$ cat src/rtl/mips_ctrl.sv
// Main control decoder for the MIPS ID stage: decodes op/func into datapath
// controls and registers them into the ID/EX segment with reset and stall hold.
module mips_ctrl (
  input  logic       clk,
  input  logic       rst_n,
  input  logic       en,
  input  logic [5:0] op,
  input  logic [4:0] rs,
  input  logic [4:0] rt,
  input  logic [4:0] rd,
  input  logic [4:0] shamt,
  input  logic [5:0] func,
  output logic       RegDst,
  output logic       RegWr,
  output logic       ALUSrc,
  output logic       MemWr,
  output logic       MemtoReg,
  output logic [1:0] ExtOp,
  output logic [4:0] ALUctr,
  output logic       Branch,
  output logic       Jump
);

  localparam logic [4:0] ALU_ADD  = 5'b00000, ALU_ADDU = 5'b00001;
  localparam logic [4:0] ALU_SUB  = 5'b00010, ALU_SUBU = 5'b00011;
  localparam logic [4:0] ALU_AND  = 5'b00100, ALU_OR   = 5'b00101;
  localparam logic [4:0] ALU_XOR  = 5'b00110, ALU_NOR  = 5'b00111;
  localparam logic [4:0] ALU_SLT  = 5'b01000, ALU_SLTU = 5'b01001;
  localparam logic [4:0] ALU_SLL  = 5'b01010, ALU_SRL  = 5'b01011;
  localparam logic [4:0] ALU_SRA  = 5'b01100, ALU_SLLV = 5'b01101;
  localparam logic [4:0] ALU_SRLV = 5'b01110, ALU_SRAV = 5'b01111;
  localparam logic [4:0] ALU_LUI  = 5'b10000;

  localparam logic [1:0] EXT_ZERO = 2'b00, EXT_SIGN = 2'b01, EXT_HIGH = 2'b10;

  logic       regdst_d, regwr_d, alusrc_d, memwr_d, memtoreg_d, branch_d, jump_d;
  logic [1:0] extop_d;
  logic [4:0] aluctr_d;
  logic       regdst_q, regwr_q, alusrc_q, memwr_q, memtoreg_q, branch_q, jump_q;
  logic [1:0] extop_q;
  logic [4:0] aluctr_q;

  logic       r_ok;
  logic [4:0] r_alu;
  logic       i_arith;

  // rs and shamt are routed to the datapath directly and play no part in decode
  logic unused_fields;
  assign unused_fields = ^{rs, shamt};

  always_comb begin
    r_ok  = 1'b1;
    r_alu = ALU_ADD;
    case (func)
      6'b000000: r_alu = ALU_SLL;
      6'b000010: r_alu = ALU_SRL;
      6'b000011: r_alu = ALU_SRA;
      6'b000100: r_alu = ALU_SLLV;
      6'b000110: r_alu = ALU_SRLV;
      6'b000111: r_alu = ALU_SRAV;
      6'b100000: r_alu = ALU_ADD;
      6'b100001: r_alu = ALU_ADDU;
      6'b100010: r_alu = ALU_SUB;
      6'b100011: r_alu = ALU_SUBU;
      6'b100100: r_alu = ALU_AND;
      6'b100101: r_alu = ALU_OR;
      6'b100110: r_alu = ALU_XOR;
      6'b100111: r_alu = ALU_NOR;
      6'b101010: r_alu = ALU_SLT;
      6'b101011: r_alu = ALU_SLTU;
      default:   r_ok  = 1'b0;
    endcase
  end

  always_comb begin
    regdst_d   = 1'b0;
    regwr_d    = 1'b0;
    alusrc_d   = 1'b0;
    memwr_d    = 1'b0;
    memtoreg_d = 1'b0;
    extop_d    = EXT_ZERO;
    aluctr_d   = ALU_ADD;
    branch_d   = 1'b0;
    jump_d     = 1'b0;
    i_arith    = 1'b0;
    case (op)
      6'b000000: if (r_ok) begin
        regdst_d = 1'b1;
        regwr_d  = (rd != 5'd0);
        aluctr_d = r_alu;
      end
      6'b001000: begin i_arith = 1'b1; extop_d = EXT_SIGN; aluctr_d = ALU_ADD;  end
      6'b001001: begin i_arith = 1'b1; extop_d = EXT_SIGN; aluctr_d = ALU_ADDU; end
      6'b001010: begin i_arith = 1'b1; extop_d = EXT_SIGN; aluctr_d = ALU_SLT;  end
      6'b001011: begin i_arith = 1'b1; extop_d = EXT_SIGN; aluctr_d = ALU_SLTU; end
      6'b001100: begin i_arith = 1'b1; extop_d = EXT_ZERO; aluctr_d = ALU_AND;  end
      6'b001101: begin i_arith = 1'b1; extop_d = EXT_ZERO; aluctr_d = ALU_OR;   end
      6'b001110: begin i_arith = 1'b1; extop_d = EXT_ZERO; aluctr_d = ALU_XOR;  end
      6'b001111: begin i_arith = 1'b1; extop_d = EXT_HIGH; aluctr_d = ALU_LUI;  end
      6'b100011: begin
        alusrc_d   = 1'b1;
        memtoreg_d = 1'b1;
        regwr_d    = (rt != 5'd0);
        extop_d    = EXT_SIGN;
        aluctr_d   = ALU_ADDU;
      end
      6'b101011: begin
        alusrc_d = 1'b1;
        memwr_d  = 1'b1;
        extop_d  = EXT_SIGN;
        aluctr_d = ALU_ADDU;
      end
      6'b000100, 6'b000101: begin
        branch_d = 1'b1;
        extop_d  = EXT_SIGN;
        aluctr_d = ALU_SUBU;
      end
      6'b000010: jump_d = 1'b1;
      default: ;
    endcase
    if (i_arith) begin
      alusrc_d = 1'b1;
      regwr_d  = (rt != 5'd0);
    end
  end

  // Reset inserts a bubble; en low freezes the ID/EX controls during a stall
  always_ff @(posedge clk) begin
    if (!rst_n) begin
      regdst_q   <= 1'b0;
      regwr_q    <= 1'b0;
      alusrc_q   <= 1'b0;
      memwr_q    <= 1'b0;
      memtoreg_q <= 1'b0;
      extop_q    <= 2'b00;
      aluctr_q   <= 5'b00000;
      branch_q   <= 1'b0;
      jump_q     <= 1'b0;
    end else if (en) begin
      regdst_q   <= regdst_d;
      regwr_q    <= regwr_d;
      alusrc_q   <= alusrc_d;
      memwr_q    <= memwr_d;
      memtoreg_q <= memtoreg_d;
      extop_q    <= extop_d;
      aluctr_q   <= aluctr_d;
      branch_q   <= branch_d;
      jump_q     <= jump_d;
    end
  end

  assign RegDst   = regdst_q;
  assign RegWr    = regwr_q;
  assign ALUSrc   = alusrc_q;
  assign MemWr    = memwr_q;
  assign MemtoReg = memtoreg_q;
  assign ExtOp    = extop_q;
  assign ALUctr   = aluctr_q;
  assign Branch   = branch_q;
  assign Jump     = jump_q;

endmodule

$ cat config.mk
export PLATFORM = asap7
export DESIGN_NAME = mips_ctrl
export DESIGN_NICKNAME = d
export VERILOG_FILES = /design/src/rtl/mips_ctrl.sv
export SDC_FILE = /design/constraint.sdc
export NUM_CORES = 1
export LEC_CHECK = 0
export BUFFER_PORTS_ARGS = -buffer_cell BUFx2_ASAP7_75t_R
export CAP_MARGIN = 10
export CORE_ASPECT_RATIO = 0.9
export CORE_MARGIN = 1.5
export CORE_UTILIZATION = 35
export CORNER = TC
export DETAILED_ROUTE_END_ITERATION = 10
export PLACE_DENSITY_LB_ADDON = 0.08
export SETUP_SLACK_MARGIN = 50.0
export SYNTH_ARGS = -nofsm -noshare
export SYNTH_HDL_FRONTEND = slang
export SYNTH_SLANG_ARGS = --single-unit
$ cat constraint.sdc
# times in ps, capacitances in fF
create_clock -name clk -period 210 [get_ports clk]
set_input_delay 21 -clock clk [delete_from_list [all_inputs] [get_ports clk]]
set_output_delay 21 -clock clk [all_outputs]
set_load 10 [all_outputs]
==> results of run 1 <==
==> area by class of cell <==
cell class | count | area (um^2)
clock buffers | 4 | 0.292
fillers | 218 | 16.9
inverters | 27 | 1.36
multi-input cells | 74 | 7.49
flip-flops and latches | 13 | 3.79
well taps | 42 | 1.22
repair buffers | 50 | 5.39
==> cell usage after synthesis (2+ instances only) <==
| master | n | area share |
|---|---|---|
| INVx1_ASAP7_75t_R | 25 | 0.083 |
| DFFHQNx1_ASAP7_75t_R | 13 | 0.29 |
| AO21x1_ASAP7_75t_R | 11 | 0.073 |
| NOR2x1_ASAP7_75t_R | 9 | 0.060 |
| AND3x1_ASAP7_75t_R | 7 | 0.046 |
| OA211x2_ASAP7_75t_R | 7 | 0.062 |
| OA21x2_ASAP7_75t_R | 7 | 0.054 |
| NAND2x1_ASAP7_75t_R | 5 | 0.033 |
| OR3x1_ASAP7_75t_R | 5 | 0.033 |
| OR4x1_ASAP7_75t_R | 5 | 0.039 |
| AND4x1_ASAP7_75t_R | 4 | 0.031 |
| BUFx4f_ASAP7_75t_R | 4 | 0.035 |
| AOI21x1_ASAP7_75t_R | 3 | 0.026 |
| AO32x1_ASAP7_75t_R | 2 | 0.018 |
| BUFx2_ASAP7_75t_R | 2 | 0.011 |
==> worst max-delay path: stages, from the launching register on <==
cell and delay [ps]:
DFFHQNx1_ASAP7_75t_R 59, INVx2_ASAP7_75t_R 16, BUFx6f_ASAP7_75t_R 24
==> worst max path at each step <==
| stage | start | cells after the start | end |
|---|---|---|---|
| 2_1_floorplan | op[5] | 5 | ALUctr[1] |
| 3_3_place_gp | op[5] | 6 | ALUctr[1] |
| 3_5_place_dp | op[5] | 6 | ALUctr[1] |
| 4_1_cts | Branch | 2 | Branch |
| 5_1_grt | ExtOp[1] | 2 | ALUctr[4] |
| 6_report | ExtOp[1] | 2 | ALUctr[4] |
==> repair_timing <==
item / CTS / global route
setup buffers: 4 / 2
endpoints found under the setup margin: 17 / 17
resized for setup: 51 / 9
pin swaps: 3 / 4
gates cloned: 0 / 0
==> report_power, final <==
part	internal (mW)	leakage, nW	switching [mW]
clock	0.0194	0.273	0.0246
sequential	0.0757	2.90	0.00140
combinational	0.0295	16.9	0.0327
total	0.125	20.0	0.0588
==> logic make-up (layout without fill, tap and decap cells) <==
kind of cell,after synthesis,count (layout),synth area share
buf+inv,34,81,0.150
simple gates,40,40,0.281
compound gates,34,34,0.281
flops,13,13,0.287
==> routing by layer <==
metal / wire (um) / up-vias / global-route usage
M1: - / 508 / -
M2: 131 / 623 / 0.104
M3: 134 / 61 / 0.0838
M4: 34 / 25 / 0.0325
M5: 28 / 0 / 0.0260
M6: 0 / 0 / 0
M7: 0 / - / 0
==> flip-flops by register name (all words and copies together), names as in the netlist <==
signal,flops
MemWr,1
ALUctr,4
Branch,1
Jump,1
ExtOp,2
MemtoReg,1
ALUSrc,1
RegDst,1
RegWr,1
==> through the flow <==
stage          total power, mW  instance area [um^2]  cells  hold slack, ps
3_5_place_dp             0.134                  17.1    200            63.1
4_1_cts                  0.182                  19.1    208            14.3
2_1_floorplan            0.118                  13.3    121            41.0
6_report                 0.183                  19.6    210            14.8
3_3_place_gp             0.133                  17.1    200            62.1
5_1_grt                  0.189                  19.6    210            16.9
==> layout by cell type, fill, tap and decap left out <==
master,netlist,final
BUFx3_ASAP7_75t_R,0,11
DFFHQNx1_ASAP7_75t_R,13,13
OA21x2_ASAP7_75t_R,7,7
NOR2x1_ASAP7_75t_R,9,8
AO32x1_ASAP7_75t_R,2,2
OR3x1_ASAP7_75t_R,5,5
AND4x1_ASAP7_75t_R,4,4
AND4x2_ASAP7_75t_R,1,1
INVx1_ASAP7_75t_R,25,16
OAI21x1_ASAP7_75t_R,1,1
INVx3_ASAP7_75t_R,1,1
BUFx6f_ASAP7_75t_R,1,16
AND2x2_ASAP7_75t_R,1,1
OR4x1_ASAP7_75t_R,5,5
BUFx12f_ASAP7_75t_R,0,2
NAND2x1_ASAP7_75t_R,5,5
OR2x2_ASAP7_75t_R,1,1
AOI21x1_ASAP7_75t_R,3,3
AO21x1_ASAP7_75t_R,11,11
OR4x2_ASAP7_75t_R,1,1
OA211x2_ASAP7_75t_R,7,7
OR5x1_ASAP7_75t_R,1,1
AOI22x1_ASAP7_75t_R,1,1
AO221x1_ASAP7_75t_R,1,1
NOR2x2_ASAP7_75t_R,0,1
AO31x2_ASAP7_75t_R,1,1
BUFx4f_ASAP7_75t_R,4,1
AND3x1_ASAP7_75t_R,7,7
BUFx2_ASAP7_75t_R,2,24
INVx2_ASAP7_75t_R,1,10
==> results.json, run 1 <==
{
  "worstSetupStartpointType": "flip-flop",
  "finalCriticalPeriod_ps": 164,
  "outcome": "finished, final reports clean",
  "report.final.setup_viol": 0,
  "clk_pin_slew_worst_paths_ps": 24,
  "timing_hold_violations_final": 0,
  "portBuffers": 38,
  "regToRegStartpoint": "ALUctr[2]",
  "critical_path.endpoint_type": "primary output",
  "die_width_um": 9.48,
  "wl_um": 328,
  "layout_setup_ws_ps": 46.5,
  "route.detailed.wl_per_inst_um": 1.56,
  "leakagePower_nw": 20.0,
  "ys.flop_type": "DFFHQNx1_ASAP7_75t_R",
  "holdPathEnd": "ALUctr[0]",
  "achievable-frequency_mhz": 6110,
  "clock_latency_ps": 42,
  "die_height_um": 8.83,
  "core_util_final": 0.537,
  "cap_violations": 0,
  "drt_drc_violations_left": 0,
  "die_area_um2": 83.6,
  "cts_buffer_depth": 2,
  "hold_class": "input port to flip-flop",
  "sequential_area_share_after_synthesis": 0.287,
  "reg2reg_depth": 4,
  "maxSlewHeadroom": 0.807,
  "clock_tree_from_tritoncts": "done",
  "placement_rows": 21,
  "ys_warn_count": 1,
  "tns_ps": 0,
  "maximum_number_of_pins_on_one_net_before_global_route_repair": 17,
  "synth_async_sr_flop_share": 0,
  "dr.first_iter.drc_count": 24,
  "globalplace.congestion": 0.504,
  "min_path_cells": 3,
  "power.density_nw_per_um2": 9380,
  "arrival_ps": 143,
  "post-place-ws_ps": -8.24,
  "global_route.usage.total": 0.0496,
  "r2r_slack_ps": 59,
  "layout-area-overhead-vs-synth_pct": 48.0,
  "synth.distinct_cells": 27,
  "rsz0062_at_grt": "yes",
  "hold_start": "rst_n",
  "vdd_drop_max_uv": 2980,
  "final_layout_size_suffix_gt1_frac": 0.506,
  "vias": 1217,
  "worst-setup-path-type": "flip-flop to primary output",
  "io-pin-count": 49,
  "post_synth_instance_area_um2": 13.2,
  "ctsHtreeMaxLevel": 1,
  "antenna-diode-count": 0,
  "synth_nets": 156,
  "tritoncts.num_buffers": 3,
  "regToRegEndpoint": "ALUctr[2]",
  "required_ps": 189,
  "drt.antenna.violating_nets": 0,
  "floorplan.initialDensity": 0.363,
  "avgSynthCellArea_um2": 0.109,
  "final-max-slew-violation-count": 0,
  "cts_hold_buf": 0,
  "num-nets-final": 204,
  "worst-path-max-fanout": 2,
  "drt-vias-per-instance": 5.80,
  "first_global_vias": 1291,
  "synth.ff_latch_count": 13,
  "first_pass_detailed_route_iteration_total": 2,
  "cts_root_buf": "BUFx2_ASAP7_75t_R",
  "post_synth_inst_count": 121,
  "hpwl_after_detailed_placement_um": 262,
  "timing_worst_slew_pin_value_ps": 61.8,
  "globalRouteOverflowTotal": 0,
  "placeableCoreArea_um2": 36.4,
  "global_route_wire_length_before_repair_um": 547,
  "period_share": 0.779,
  "cts.sink_count": 13,
  "clock-skew-final_ps": 0
}
Power figures use the tool's default switching activity.
==> run 2, diff against run 1 <==
- clock period: 210 -> 136 ps (I/O delays scaled with it)
==> run 2 against run 1 <==
The flow now finishes with violations (setup timing). Clock skew unchanged. Clock power up 55%. Critical path depth is 1 higher. First-iteration DRC count is 50% higher. Combinational power up 85%. Count of clock-buffer cells in the layout is the same. Critical path type unchanged. Critical endpoint is now ALUctr[1]. Highest routed layer unchanged.
==> results.json, run 2 (same netlist as run 1, synthesis figures left out) <==
{
  "layout-area-overhead-vs-synth_pct": 68.1,
  "worst_stage_delay_on_the_critical_path_ps": 56,
  "vdd_drop_max_uv": 3670,
  "dr.first_iter.drc_count": 36,
  "die_height_um": 8.83,
  "worstSetupStartpointType": "flip-flop",
  "route.detailed.wl_per_inst_um": 1.50,
  "power.total_uw": 303,
  "m2Wirelength_um": 127,
  "violations": "setup timing",
  "arrival_ps": 150,
  "layout_setup_ws_ps": -27.7,
  "most-common-layout-cells": "BUFx3_ASAP7_75t_R (29), BUFx2_ASAP7_75t_R (23), BUFx6f_ASAP7_75t_R (18), INVx3_ASAP7_75t_R (15), DFFHQNx1_ASAP7_75t_R (13)",
  "drt.antenna.violating_nets": 0,
  "globalRouteOverflowTotal": 0,
  "tns_ps": -310,
  "tritoncts.num_buffers": 3,
  "clock_tree_from_tritoncts": "done",
  "die_width_um": 9.48,
  "cts.sink_count": 13,
  "worst-setup-path-type": "flip-flop to primary output",
  "core_util_final": 0.609,
  "maxSlewHeadroom": 0.887,
  "r2r_slack_ps": -13,
  "cap_violations": 0,
  "clk_pin_slew_worst_paths_ps": 25,
  "clock-skew-final_ps": 0,
  "achievable-frequency_mhz": 6110,
  "hpwl_after_detailed_placement_um": 276,
  "timing.critical_path.from": "ALUctr[1]",
  "final_layout_size_suffix_gt1_frac": 0.601,
  "num-nets-final": 224,
  "reg2reg_depth": 4,
  "layout.cells.most_common": "BUFx3_ASAP7_75t_R",
  "global_route.usage.total": 0.0522,
  "cp_cell_sequence": "BUFx3, INVx3, BUFx6f",
  "first_pass_detailed_route_iteration_total": 2,
  "cp_slowest_cell": "DFFHQNx1_ASAP7_75t_R",
  "outcome": "finished, violations left",
  "regArea_um2": 3.79,
  "placement_rows": 21,
  "cts_buffer_depth": 2,
  "regToRegStartpoint": "ALUctr[2]",
  "leakagePower_nw": 24.3,
  "critical_path.endpoint_type": "primary output",
  "report.final.setup_viol": 19,
  "power.density_nw_per_um2": 13600,
  "final-max-slew-violation-count": 0,
  "global_route_wire_length_before_repair_um": 562,
  "maximum_number_of_pins_on_one_net_before_global_route_repair": 12,
  "timing_hold_violations_final": 0,
  "worstSetupEndpoint": "ALUctr[1]",
  "required_ps": 122,
  "largest_register_ffs": 4,
  "rsz0062_at_grt": "yes",
  "drt_drc_violations_left": 0,
  "portBuffers": 38,
  "regToRegEndpoint": "ALUctr[2]",
  "total_of_fill_cells_in_the_finished_design": 215,
  "dr_wl_m4_um": 34,
  "vias": 1332,
  "io-pin-count": 49,
  "floorplan.initialDensity": 0.363,
  "globalplace.congestion": 0.493,
  "period_share": 1.20,
  "drt-vias-per-instance": 5.79,
  "hold_class": "input port to flip-flop",
  "finalCriticalPeriod_ps": 164,
  "post-place-ws_ps": -72.1,
  "route.top_layer_used": "M5",
  "cts_root_buf": "BUFx2_ASAP7_75t_R",
  "placeableCoreArea_um2": 36.4,
  "final.hold.worst_slack_ps": 11.0,
  "die_area_um2": 83.6,
  "timing_worst_slew_pin_value_ps": 36.2,
  "m3_layer_wire_length_in_the_routed_design_um": 161,
  "first_global_vias": 1291,
  "ctsHtreeMaxLevel": 1,
  "antenna-diode-count": 0,
  "wl_um": 345,
  "area_of_combinational_cells_with_multiple_inputs_um2": 7.67,
  "clock_latency_ps": 42,
  "worst-path-max-fanout": 2
}
run 2: changes by cell type in the layout (fill, tap and decap cells not counted), sizes merged:
cell / before / now
BUF: 54 / 74
run 2: worst min-delay path by stage:
stage,start,slack (ps),to,cells after the start
CTS,rst_n,10,ALUctr[2],3
detailed placement,rst_n,60,ALUctr[2],3
global placement,rst_n,59,ALUctr[2],3
finish,rst_n,11,ALUctr[2],3
global route,rst_n,9,ALUctr[2],3
floorplan,rst_n,34,RegDst,2
run 2: power breakdown:
part | leakage, nW | internal, mW | switching (mW)
combinational | 21.1 | 0.0596 | 0.0549
clock | 0.273 | 0.0299 | 0.0385
sequential | 2.90 | 0.117 | 0.00313
total | 24.3 | 0.206 | 0.0965
run 2: layout make-up:
type,count,area share
multi-input cells,74,0.345
flip-flops and latches,13,0.171
repair buffers,70,0.342
well taps,42,0.0552
clock buffers,4,0.0131
inverters,27,0.0735
run 2: layer usage:
| layer | vias up | track usage |
|---|---|---|
| M1 | 548 | - |
| M2 | 681 | 0.109 |
| M3 | 77 | 0.100 |
| M4 | 26 | 0.0237 |
| M5 | 0 | 0.0234 |
| M6 | 0 | 0 |
| M7 | - | 0 |
run 2: timing repair:
item / 4_1_cts / 5_1_grt
setup buffers: 10 / 1
endpoints found under the setup margin: 27 / 27
pin swaps: 17 / 8
hold buffers: 0 / 0
gates resized for setup: 66 / 3
run 2: metrics by stage:
| step | cell area, um^2 | cells |
|---|---|---|
| after floorplan | 14.0 | 121 |
| after global placement | 18.8 | 215 |
| after detailed placement | 18.8 | 215 |
| after CTS | 22.0 | 229 |
| after global routing | 22.2 | 230 |
| final | 22.2 | 230 |
run 2: critical path: cells and delay by family, from the launching register on:
| kind | cells | cell delay [ps] |
|---|---|---|
| DFF | 1 | 56 |
| buffers and inverters | 3 | 51 |
